**src/rtl/ram_rr_arbiter_if.sv**
```systemverilog
// Bundle of the two requester ports and the RAM port that the arbiter sits between.
// The arbiter takes the slave view; the client side (engines plus RAM) takes the master view.
interface ram_rr_arbiter_if #(
  parameter int addressWidth = 5,
  parameter int dataWidth    = 32
);
  logic                    req0;
  logic                    we0;
  logic [addressWidth-1:0] addr0;
  logic [dataWidth-1:0]    din0;
  logic                    gnt0;
  logic                    rvalid0;
  logic [dataWidth-1:0]    rdata0;

  logic                    req1;
  logic                    we1;
  logic [addressWidth-1:0] addr1;
  logic [dataWidth-1:0]    din1;
  logic                    gnt1;
  logic                    rvalid1;
  logic [dataWidth-1:0]    rdata1;

  logic                    ram_en;
  logic                    ram_we;
  logic [addressWidth-1:0] ram_address;
  logic [dataWidth-1:0]    ram_din;
  logic [dataWidth-1:0]    ram_dout;

  modport slave (
    input  req0, we0, addr0, din0, req1, we1, addr1, din1, ram_dout,
    output gnt0, rvalid0, rdata0, gnt1, rvalid1, rdata1,
           ram_en, ram_we, ram_address, ram_din
  );

  modport master (
    output req0, we0, addr0, din0, req1, we1, addr1, din1, ram_dout,
    input  gnt0, rvalid0, rdata0, gnt1, rvalid1, rdata1,
           ram_en, ram_we, ram_address, ram_din
  );
endinterface

```
**src/rtl/ram_rr_arbiter.sv**
```systemverilog
// Round-robin arbiter sharing one single-port write-first RAM between two requesters,
// with a bounded burst tenure and per-requester read-data return one cycle after grant.
module ram_rr_arbiter #(
  parameter int addressWidth = 5,
  parameter int dataWidth    = 32,
  parameter int maxBurst     = 4
) (
  input logic             clk,
  input logic             rst_n,
  ram_rr_arbiter_if.slave bus
);
  localparam int cnt_width = $clog2(maxBurst + 1);
  localparam logic [cnt_width-1:0] cnt_max = cnt_width'(maxBurst);

  typedef enum logic [1:0] {IDLE, OWN0, OWN1} owner_t;

  owner_t                  owner, owner_next;
  logic [cnt_width-1:0]    cnt, cnt_next;
  logic                    lp, lp_next;
  logic                    rp0, rp1;
  logic                    gnt0, gnt1;
  logic                    rvalid0, rvalid1;
  logic                    we_sel;
  logic [addressWidth-1:0] addr_sel;
  logic [dataWidth-1:0]    din_sel;

  // The owner keeps the port until its tenure is used up and the other side is waiting.
  always_comb begin
    gnt0 = 1'b0;
    gnt1 = 1'b0;
    if (rst_n) begin
      case (owner)
        OWN0: begin
          if (bus.req0 && (cnt < cnt_max || !bus.req1)) gnt0 = 1'b1;
          else if (bus.req1)                             gnt1 = 1'b1;
        end
        OWN1: begin
          if (bus.req1 && (cnt < cnt_max || !bus.req0)) gnt1 = 1'b1;
          else if (bus.req0)                             gnt0 = 1'b1;
        end
        default: begin
          if (bus.req0 && bus.req1) begin
            gnt0 = lp;
            gnt1 = !lp;
          end else begin
            gnt0 = bus.req0;
            gnt1 = bus.req1;
          end
        end
      endcase
    end
  end

  always_comb begin
    owner_next = IDLE;
    cnt_next   = '0;
    lp_next    = lp;
    if (gnt0) begin
      owner_next = OWN0;
      if (owner == OWN0) begin
        cnt_next = (cnt == cnt_max) ? cnt : cnt + 1'b1;
      end else begin
        cnt_next = cnt_width'(1);
        lp_next  = 1'b0;
      end
    end else if (gnt1) begin
      owner_next = OWN1;
      if (owner == OWN1) begin
        cnt_next = (cnt == cnt_max) ? cnt : cnt + 1'b1;
      end else begin
        cnt_next = cnt_width'(1);
        lp_next  = 1'b1;
      end
    end
  end

  always_ff @(posedge clk) begin
    if (!rst_n) begin
      owner <= IDLE;
      cnt   <= '0;
      lp    <= 1'b1;
      rp0   <= 1'b0;
      rp1   <= 1'b0;
    end else begin
      owner <= owner_next;
      cnt   <= cnt_next;
      lp    <= lp_next;
      rp0   <= gnt0 && !bus.we0;
      rp1   <= gnt1 && !bus.we1;
    end
  end

  always_comb begin
    we_sel   = 1'b0;
    addr_sel = '0;
    din_sel  = '0;
    if (gnt0) begin
      we_sel   = bus.we0;
      addr_sel = bus.addr0;
      din_sel  = bus.din0;
    end else if (gnt1) begin
      we_sel   = bus.we1;
      addr_sel = bus.addr1;
      din_sel  = bus.din1;
    end
  end

  // Pending reads are suppressed while reset is held so nothing leaks out mid-reset.
  assign rvalid0 = rp0 && rst_n;
  assign rvalid1 = rp1 && rst_n;

  assign bus.gnt0        = gnt0;
  assign bus.gnt1        = gnt1;
  assign bus.rvalid0     = rvalid0;
  assign bus.rvalid1     = rvalid1;
  assign bus.rdata0      = rvalid0 ? bus.ram_dout : '0;
  assign bus.rdata1      = rvalid1 ? bus.ram_dout : '0;
  assign bus.ram_en      = gnt0 || gnt1;
  assign bus.ram_we      = we_sel;
  assign bus.ram_address = addr_sel;
  assign bus.ram_din     = din_sel;
endmodule

```
**src/flat_wrapper.sv**
```systemverilog
// flat-port wrapper written by rule: the top's interface ports become plain ports
module ram_rr_arbiter_flat 
#(
  parameter int addressWidth = 5,
  parameter int dataWidth    = 32,
  parameter int maxBurst     = 4
)
  (clk, rst_n, bus_req0, bus_we0, bus_addr0, bus_din0, bus_req1, bus_we1, bus_addr1, bus_din1, bus_ram_dout, bus_gnt0, bus_rvalid0, bus_rdata0, bus_gnt1, bus_rvalid1, bus_rdata1, bus_ram_en, bus_ram_we, bus_ram_address, bus_ram_din);
  ram_rr_arbiter_if #(.addressWidth(addressWidth), .dataWidth(dataWidth)) bus_i ();
  input logic clk;
  input logic rst_n;
  input wire logic [$bits(bus_i.req0)-1:0] bus_req0;
  input wire logic [$bits(bus_i.we0)-1:0] bus_we0;
  input wire logic [$bits(bus_i.addr0)-1:0] bus_addr0;
  input wire logic [$bits(bus_i.din0)-1:0] bus_din0;
  input wire logic [$bits(bus_i.req1)-1:0] bus_req1;
  input wire logic [$bits(bus_i.we1)-1:0] bus_we1;
  input wire logic [$bits(bus_i.addr1)-1:0] bus_addr1;
  input wire logic [$bits(bus_i.din1)-1:0] bus_din1;
  input wire logic [$bits(bus_i.ram_dout)-1:0] bus_ram_dout;
  output wire logic [$bits(bus_i.gnt0)-1:0] bus_gnt0;
  output wire logic [$bits(bus_i.rvalid0)-1:0] bus_rvalid0;
  output wire logic [$bits(bus_i.rdata0)-1:0] bus_rdata0;
  output wire logic [$bits(bus_i.gnt1)-1:0] bus_gnt1;
  output wire logic [$bits(bus_i.rvalid1)-1:0] bus_rvalid1;
  output wire logic [$bits(bus_i.rdata1)-1:0] bus_rdata1;
  output wire logic [$bits(bus_i.ram_en)-1:0] bus_ram_en;
  output wire logic [$bits(bus_i.ram_we)-1:0] bus_ram_we;
  output wire logic [$bits(bus_i.ram_address)-1:0] bus_ram_address;
  output wire logic [$bits(bus_i.ram_din)-1:0] bus_ram_din;
  assign bus_i.req0 = bus_req0;
  assign bus_i.we0 = bus_we0;
  assign bus_i.addr0 = bus_addr0;
  assign bus_i.din0 = bus_din0;
  assign bus_i.req1 = bus_req1;
  assign bus_i.we1 = bus_we1;
  assign bus_i.addr1 = bus_addr1;
  assign bus_i.din1 = bus_din1;
  assign bus_i.ram_dout = bus_ram_dout;
  assign bus_gnt0 = bus_i.gnt0;
  assign bus_rvalid0 = bus_i.rvalid0;
  assign bus_rdata0 = bus_i.rdata0;
  assign bus_gnt1 = bus_i.gnt1;
  assign bus_rvalid1 = bus_i.rvalid1;
  assign bus_rdata1 = bus_i.rdata1;
  assign bus_ram_en = bus_i.ram_en;
  assign bus_ram_we = bus_i.ram_we;
  assign bus_ram_address = bus_i.ram_address;
  assign bus_ram_din = bus_i.ram_din;
  ram_rr_arbiter #(.addressWidth(addressWidth), .dataWidth(dataWidth), .maxBurst(maxBurst)) u_core (.clk(clk), .rst_n(rst_n), .bus(bus_i));
endmodule
```
**config.mk**
```make
export PLATFORM = ihp-sg13g2
export DESIGN_NAME = ram_rr_arbiter_flat
export DESIGN_NICKNAME = d
export VERILOG_FILES = /design/src/rtl/ram_rr_arbiter_if.sv /design/src/rtl/ram_rr_arbiter.sv /design/src/flat_wrapper.sv
export SDC_FILE = /design/constraint.sdc
export NUM_CORES = 1
export LEC_CHECK = 0
export BUFFER_PORTS_ARGS = -buffer_cell sg13g2_buf_2
export CORE_MARGIN = 20
export CORE_UTILIZATION = 36
export CTS_CLUSTER_DIAMETER = 100
export DETAILED_ROUTE_END_ITERATION = 16
export GPL_TIMING_DRIVEN = 0
export PLACE_DENSITY = 0.95
export SLEW_MARGIN = 20
export SYNTH_ARGS = -nofsm -noshare
export SYNTH_HDL_FRONTEND = slang
export SYNTH_SLANG_ARGS = --single-unit
export TNS_END_PERCENT = 30
```
**constraint.sdc**
```tcl
create_clock -name clk -period 1.81 [get_ports clk]
set_input_delay 0.2715 -clock clk [delete_from_list [all_inputs] [get_ports clk]]
set_output_delay 0.2715 -clock clk [all_outputs]
set_load 0.01 [all_outputs]
```
* Word level (Yosys, flattened, before mapping)
Cells that the tools add are included.
Word-level totals: output and inout port bits 107, bits of input ports 112, flip-flop bits (word level) 8
Operators by class: add/sub/neg operators 1, mux-type cells 31, reductions and logical operators 18, bitwise gates (word level) 1, equal/unequal tests 5, magnitude comparators 1
Operator list (number):
- 2-to-1 mux 32 bit | 4
- 2-to-1 mux 1 bit | 17
- 2-to-1 mux 3 bit | 5
- 2-to-1 mux 5 bit | 2
- logical AND 1 bit | 7
- zero test 1 bit | 5
- one-hot mux 1 bit (2 select lines) | 2
- adder 3 x 1 -> 3 bit, second input constant | 1
- equality test 3 bit, second input constant | 1
- logical OR 1 bit | 3
- less-than comparator 3 bit, second input constant | 1
- AND reduction 3 bit | 1
- equality test 2 x 1 -> 1 bit, second input constant | 1
- equality test 2 bit, second input constant | 1
- 2-to-1 mux 2 bit | 1
- != test 2 x 1 -> 1 bit, second input constant | 1
- != test 2 bit, second input constant | 1
- nonzero test 2 bit | 1
- OR reduction 2 bit | 1
- NOT 1 bit | 1

* Depth between registers and ports, before layout
Gate-level depths: netlist of the first run.
depth after elaboration 8, mapped depth 7, gate-level depth less buffers 5

* Least setup slack after synthesis of the first run
No wires, ideal clock.
path kind input port to output port, start point input port bus_req0, end point output port bus_ram_din[10], stages on the path 7, arrival time 0.878 ns, slack 0.661 ns, data required time 1.539 ns, cells stage by stage buf_2 -> nand2_1 -> o21ai_1 -> a21oi_2 -> buf_2 -> a22oi_1 -> nor2b_1
Between the ends: cells in the longest elaborated chain, start to end 8, elaborated cells on any way between the ends 18, those cells by class mux: 13; reduce/logical: 5
RTL lines:
- start, declared | RTL line flat_wrapper.sv:12 | input wire logic [$bits(bus_i.req0)-1:0] bus_req0;
- zero test 1 bit | RTL line ram_rr_arbiter.sv:38 | if (bus.req1 && (cnt < cnt_max || !bus.req0)) gnt1 = 1'b1;
- logical OR 1 bit | RTL line ram_rr_arbiter.sv:38
- logical AND 1 bit | RTL line ram_rr_arbiter.sv:38
- 2-to-1 mux 1 bit | RTL line ram_rr_arbiter.sv:38
- one-hot mux 1 bit (2 select lines) | RTL line ram_rr_arbiter.sv:32 | case (owner)
- 2-to-1 mux 1 bit | RTL line ram_rr_arbiter.sv:31 | if (rst_n) begin
- 2-to-1 mux 32 bit | RTL line ram_rr_arbiter.sv:101 | end else if (gnt1) begin
- 2-to-1 mux 32 bit * | RTL line ram_rr_arbiter.sv:97 | if (gnt0) begin
- end, declared | RTL line flat_wrapper.sv:30 | output wire logic [$bits(bus_i.ram_din)-1:0] bus_ram_din;
Every way passes the cells marked *; elsewhere a longest branch is shown, timed or not.

* Worst setup path after layout of the first run
start point register u_core.cnt[2], end point output port bus_ram_din[20]
Between the ends: cells in the longest elaborated chain, start to end 8, elaborated cells on any way between the ends 15, those cells by class order compare: 1; mux: 10; reduce/logical: 4
RTL lines:
- start, declared | RTL line ram_rr_arbiter.sv:18 | logic [cnt_width-1:0] cnt, cnt_next;
- start signal, assigned | RTL line ram_rr_arbiter.sv:86 | cnt <= cnt_next;
- less-than comparator 3 bit * | RTL line ram_rr_arbiter.sv:34, ram_rr_arbiter.sv:38
- logical OR 1 bit (on tied branches) | RTL line ram_rr_arbiter.sv:38, ram_rr_arbiter.sv:34
- logical AND 1 bit (on tied branches) | RTL line ram_rr_arbiter.sv:38, ram_rr_arbiter.sv:34
- 2-to-1 mux 1 bit (on tied branches) | RTL line ram_rr_arbiter.sv:38, ram_rr_arbiter.sv:34
- one-hot mux 1 bit (2 select lines) | RTL line ram_rr_arbiter.sv:32
- 2-to-1 mux 1 bit | RTL line ram_rr_arbiter.sv:31
- 2-to-1 mux 32 bit | RTL line ram_rr_arbiter.sv:101
- 2-to-1 mux 32 bit * | RTL line ram_rr_arbiter.sv:97
Marks and branches as above.

==> run_results.csv, run 1 <==
group,metric,value,unit
final_layout,diodes,0,
critical_path,cp_max_fo,8,
placed_design,io_buffers,216,
critical_path,r2r_setup_slack,0.57,ns
sta,fin_skew,0.00106,ns
sta,rsz0062_at_grt,"false",
final_layout,final_layout_size_suffix_gt1_share,50.1,%
clock_network,cts_tree,"built",
floorplanning,io_pins,219,
sta,setup_viol,0,
floorplanning,coreArea,6130,µm²
logic_synthesis,ys_types,20,
logic_synthesis,ys_warn_count,1,
sta,fin_setup_tns,0,ns
final_layout,nets,581,
min_path,holdCritStartpoint,"bus_we0",
logic_synthesis,avgSynthCellArea,10.8,µm²
placed_design,placed_area,4540,µm²
critical_path,critPathCaptureType,"output port",
power_and_ir_drop,power.density,151,nW/µm²
clock_network,cts_made_buffers,3,
critical_path,crit_required,1.54,ns
sta,fmax,605,MHz
routing,firstDrtPassIters,4,
global_routing,antenna_found_initial,0,
global_routing,grt_pass1_vias,2268,
global_routing,track_usage,10.7,%
final_layout,final_area,4590,µm²
global_routing,grt_max_degree,9,
min_path,hold_path_end,"u_core.rp0",
floorplanning,fp-row-count,20,
run,max_cap_violations,0,
sta,finalCritPeriodShare,91.3,%
critical_path,criticalPathCategory,"reg2out",
clock_network,clock-sinks,8,
power_and_ir_drop,vdd_drop_max,1350,µV
floorplanning,dieArea,14700,µm²
floorplanning,initial_core_util,38.8,%
sta,min_period,1.65,ns
global_routing,grt_pass1_wl,16.8,mm
critical_path,r2r-start,"u_core.cnt[2]",
floorplanning,die_w,121,µm
logic_synthesis,synthCells,220,
logic_synthesis,ys_ff_latch,8,
logic_synthesis,yosysSeqAreaShare,16.5,%
min_path,hold_path_class,"in2reg",
critical_path,r2r_cells,9,
clock_network,insertion_delay,0.16,ns
critical_path,reg2reg_to,"u_core.rp1",
critical_path,start_kind,"flop",
clock_network,cts_resized,0,
routing,ant_nets,0,
sta,hold_viol_final,0,
routing,wire_per_inst,26.6,µm
sta,slew_violations,0,
clock_network,clk_pin_slew,0.04,ns
critical_path,critPathArrivalTime,1.38,ns
logic_synthesis,syn_area,2380,µm²
routing,viasPerCell,4.89,
clock_network,htreeDepth,1,
placed_design,hpwlAfterDp,11.3,mm
global_routing,grt-ovfl-total,0,
floorplanning,die_h,121,µm
sta,max-slew-margin-rel,93.7,%
floorplanning,nWellTaps,0,
run_status,status,"complete, no violations",
routing,drc,0,
logic_synthesis,synth_flop_cell,"dfrbpq_1",
placed_design,gp_congestion,0.648,
final_layout,area_delta_synth_final,92.8,%
sta,drv_fanout,0,
power_and_ir_drop,p_leak,0.131,µW
clock_network,clockRootBuffer,"buf_4",
clock_network,hold_buffers,0,
routing,drt_wl_total,12.4,mm
clock_network,cts_buffer_depth,2,
min_path,holdPathStages,2,
clock_network,postCtsSetupBuffers,0,
routing,drt_iter0_markers,173,
sta,worst_slew_pin_slew,0.157,ns
routing,vias,2283,
==> cells in the mapped netlist (2+ instances only) <==
| library cell | number | area [µm²] |
|---|---|---|
| xor2_1 | 2 | 29.0 |
| inv_1 | 2 | 10.9 |
| and2_1 | 70 | 635 |
| nand3b_1 | 2 | 25.4 |
| nor2b_1 | 40 | 363 |
| a21oi_2 | 2 | 29.0 |
| a22oi_1 | 39 | 423 |
| dfrbpq_1 | 8 | 392 |
| o21ai_1 | 7 | 63.5 |
| nor2_1 | 5 | 36.3 |
| nand2b_1 | 5 | 45.4 |
| buf_2 | 11 | 99.8 |
| buf_1 | 12 | 87.1 |
| a21oi_1 | 5 | 45.4 |
| nand2_1 | 5 | 36.3 |
==> critical path: stages, from the launching register on <==
cell      delay [ns]
dfrbpq_1        0.17
buf_2           0.08
buf_2           0.12
nand3b_1        0.12
o21ai_1         0.08
a21oi_2         0.12
buf_2           0.11
buf_1           0.14
a22oi_1         0.13
nor2b_1         0.06
buf_2           0.09
==> sequential cells by signal, summed over array words and instances, names as in the netlist <==
name          count
u_core.owner      2
u_core.lp         1
u_core.cnt        3
u_core.rp0        1
u_core.rp1        1
==> layout make-up <==
cell class                      count  area, µm²
Buffer                             24        201
Clock buffer                        3       43.5
Fill cell                         325       1540
Inverter                            2       10.9
Multi-Input combinational cell    185       1770
Sequential cell                     8        392
Tie cell                            8       58.1
Timing Repair Buffer              237       2110
==> placed cells by master (no fill, tap or decap) <==
cell,Yosys,layout
nor2b_1,40,40
nand2b_1,5,5
buf_1,12,32
o21ai_1,7,7
nor2_1,5,5
a21o_1,1,1
and2_1,70,70
buf_2,11,228
xnor2_1,1,1
a21oi_2,2,2
nand3b_1,2,2
xor2_1,2,2
buf_4,1,4
inv_1,2,2
dfrbpq_1,8,8
a21oi_1,5,5
tiehi,1,8
a22oi_1,39,39
nand2_1,5,5
nand3_1,1,1
==> worst max path at each step <==
| stage | end | slack, ns | startpoint |
|---|---|---|---|
| 6_report | bus_ram_din[20] | 0.16 | u_core.cnt[2] |
| 5_1_grt | bus_ram_din[27] | 0.05 | u_core.cnt[2] |
| 4_1_cts | bus_ram_din[20] | 0.12 | u_core.cnt[2] |
| 3_5_place_dp | bus_rdata0[15] | 0.24 | rst_n |
| 3_3_place_gp | bus_rdata0[10] | 0.48 | rst_n |
| 2_1_floorplan | bus_ram_din[10] | 0.66 | bus_req0 |
==> per-stage QoR <==
stage                     util, %  total power [µW]  setup WS [ns]  instances  hold WS (ns)
final                        74.8               694          0.158        467         0.223
after floorplan                 -               409          0.661        227         0.300
after CTS                    74.8               695          0.120        467         0.219
after global routing         74.8               736         0.0512        467         0.218
after detailed placement     74.1               592          0.241        464         0.330
after global placement       71.6               571          0.476        443         0.323
==> kinds of logic after synthesis <==
group / Yosys count / synth area share (%)
AO/OA/AOI/OAI: 54 / 24.1
XOR/XNOR: 3 / 1.83
buffers and inverters: 26 / 8.92
flip-flops: 8 / 16.5
other: 1 / 0.305
AND/OR/NAND/NOR: 128 / 48.4
==> power breakdown <==
part / internal [µW] / switching [µW]
Clock: 60.6 / 40.1
Sequential: 247 / 4.54
Combinational: 181 / 160
==> per-layer routing <==
metal / wire (µm) / vias up / GRT usage [%]
Metal1: - / 1227 / -
Metal2: 5920 / 999 / 25.2
Metal3: 6300 / 57 / 18.5
Metal4: 194 / 0 / 0
Metal5: 0 / - / 0
No activity file was read; power rests on OpenSTA's default activity.
==> run 2, diff against run 1 <==
==> constraint.sdc (replaced) <==
create_clock -name clk -period 1.81 [get_ports clk]
set_input_delay 0.362 -clock clk [delete_from_list [all_inputs] [get_ports clk]]
set_output_delay 0.362 -clock clk [all_outputs]
set_load 0.01 [all_outputs]
==> run 2 against run 1 <==
Design area rose by 0.28%. Total power is 0.38% higher. Clock-buffer cell count is the same. Critical endpoint unchanged.
==> run_results.csv, run 2 (synthesis results as in run 1) <==
group,metric,value,unit
final_layout,area_delta_synth_final,93.3,%
clock_network,cts_buffer_depth,2,
sta,fmax,587,MHz
critical_path,critPathCaptureType,"output port",
sta,fin_setup_tns,0,ns
routing,drc,0,
final_layout,diodes,0,
min_path,holdPathStages,2,
clock_network,htreeDepth,1,
critical_path,cpPeakStageDelay,0.15,ns
routing,wl_metal2,5.92,mm
clock_network,cts_resized,0,
final_layout,top_register,"u_core.cnt",
power_and_ir_drop,power.density,151,nW/µm²
sta,setup_viol,0,
final_layout,final_layout_size_suffix_gt1_share,51.6,%
routing,vias,2269,
critical_path,r2r-start,"u_core.cnt[2]",
final_layout,top_regs,"u_core.cnt: 3 flops, u_core.owner: 2 flops",
critical_path,critPathBufInv,5,
critical_path,cp_max_fo,8,
routing,firstDrtPassIters,4,
placed_design,gp_congestion,0.648,
sta,max-slew-margin-rel,93.8,%
critical_path,cp_top_family,"buffers and inverters",
min_path,holdCritStartpoint,"bus_we0",
sta,drv_fanout,0,
final_layout,largest_reg_flops,3,
clock_network,postCtsSetupBuffers,0,
run_status,status,"complete, no violations",
floorplanning,fp-row-count,20,
floorplanning,nWellTaps,0,
global_routing,grt_pass1_vias,2268,
routing,routed-wl-metal4,193,µm
min_path,hold_path_class,"in2reg",
sta,worst_slew_pin_slew,0.155,ns
floorplanning,io_pins,219,
placed_design,hpwlAfterDp,11.3,mm
routing,wire_per_inst,26.6,µm
global_routing,track_usage,10.7,%
critical_path,crit_required,1.45,ns
floorplanning,die_w,121,µm
global_routing,grt-ovfl-total,0,
clock_network,insertion_delay,0.16,ns
global_routing,antenna_found_initial,0,
global_routing,grt_pass1_wl,16.8,mm
placed_design,io_buffers,216,
critical_path,path_cells,"buf_2, buf_1, nand2_1, o21ai_1, a21oi_2, buf_2, buf_2, a22oi_1, nor2b_1, buf_2",
sta,hold_viol_final,0,
floorplanning,initial_core_util,38.8,%
placed_design,placed_area,4540,µm²
sta,fin_skew,0.00105,ns
clock_network,clockRootBuffer,"buf_4",
sta,rsz0062_at_grt,"false",
final_layout,layout_commonest_cell,"buf_2",
routing,ant_nets,0,
sta,slew_violations,0,
clock_network,clock-sinks,8,
critical_path,criticalPathCategory,"in2out",
clock_network,cts_made_buffers,3,
final_layout,ff_latch_area,392,µm²
routing,wl_metal3,6.30,mm
routing,top_layer_used,"Metal4",
floorplanning,coreArea,6130,µm²
run,max_cap_violations,0,
final_layout,nets,581,
clock_network,clk_pin_slew,0.04,ns
routing,viasPerCell,4.86,
final_layout,multi_input_area,1770,µm²
power_and_ir_drop,p_leak,0.130,µW
critical_path,cpMostUsedCell,"buf_2",
final_layout,fillers,326,
critical_path,r2r_setup_slack,0.61,ns
global_routing,grt_max_degree,9,
critical_path,critPathArrivalTime,1.34,ns
clock_network,hold_buffers,0,
routing,drt_wl_total,12.4,mm
floorplanning,die_h,121,µm
critical_path,r2r_cells,9,
final_layout,final_util,75.0,%
critical_path,slowest_stage,"buf_1",
min_path,hold_path_end,"u_core.rp0",
critical_path,reg2reg_to,"u_core.rp0",
final_layout,mostFrequentLayoutCells,"buf_2, and2_1, nor2b_1",
routing,drt_iter0_markers,149,
floorplanning,dieArea,14700,µm²
clock_network,cts_tree,"built",
critical_path,start_kind,"input port",
sta,min_period,1.70,ns
final_layout,final_area,4600,µm²
power_and_ir_drop,vdd_drop_max,1350,µV
sta,finalCritPeriodShare,94.2,%
-- run 2: cell types whose count changed in the layout (fill, tap and decap cells not counted) --
cell,before,now
buf_1,32,25
buf_2,228,235
-- run 2: worst max path at each step --
stage	cells after the start	to	startpoint	slack, ns
global route	10	bus_ram_din[27]	u_core.cnt[2]	0.01
floorplan	7	bus_ram_din[10]	bus_req0	0.48
CTS	10	bus_ram_din[20]	u_core.cnt[2]	0.03
finish	10	bus_ram_din[20]	bus_req0	0.11
detailed placement	9	bus_rdata0[15]	rst_n	0.06
global placement	7	bus_rdata0[10]	rst_n	0.29
-- run 2: per-layer routing --
layer | vias up | global-route usage [%]
Metal1 | 1226 | -
Metal2 | 986 | 25.2
Metal3 | 57 | 18.5
Metal4 | 0 | 0
Metal5 | - | 0
-- run 2: metrics by stage --
step / hold WS (ns) / power (µW) / worst slack (ns) / std cells
2_1_floorplan: 0.300 / 409 / 0.480 / 227
3_3_place_gp: 0.323 / 571 / 0.295 / 443
3_5_place_dp: 0.330 / 592 / 0.0603 / 464
4_1_cts: 0.310 / 695 / 0.0295 / 467
5_1_grt: 0.309 / 738 / 0.0111 / 467
6_report: 0.313 / 696 / 0.106 / 467
-- run 2: power breakdown --
part,internal (µW),switching [µW]
logic,184,160
registers,247,4.54
clock network,60.6,40.1
-- run 2: layout make-up --
cell class,count,share of cell area [%]
buffer,24,4.38
multi-input combinational,185,38.4
clock buffer,3,0.946
inverter,2,0.237
sequential,8,8.52
tie,8,1.26
timing repair buffer,237,46.2
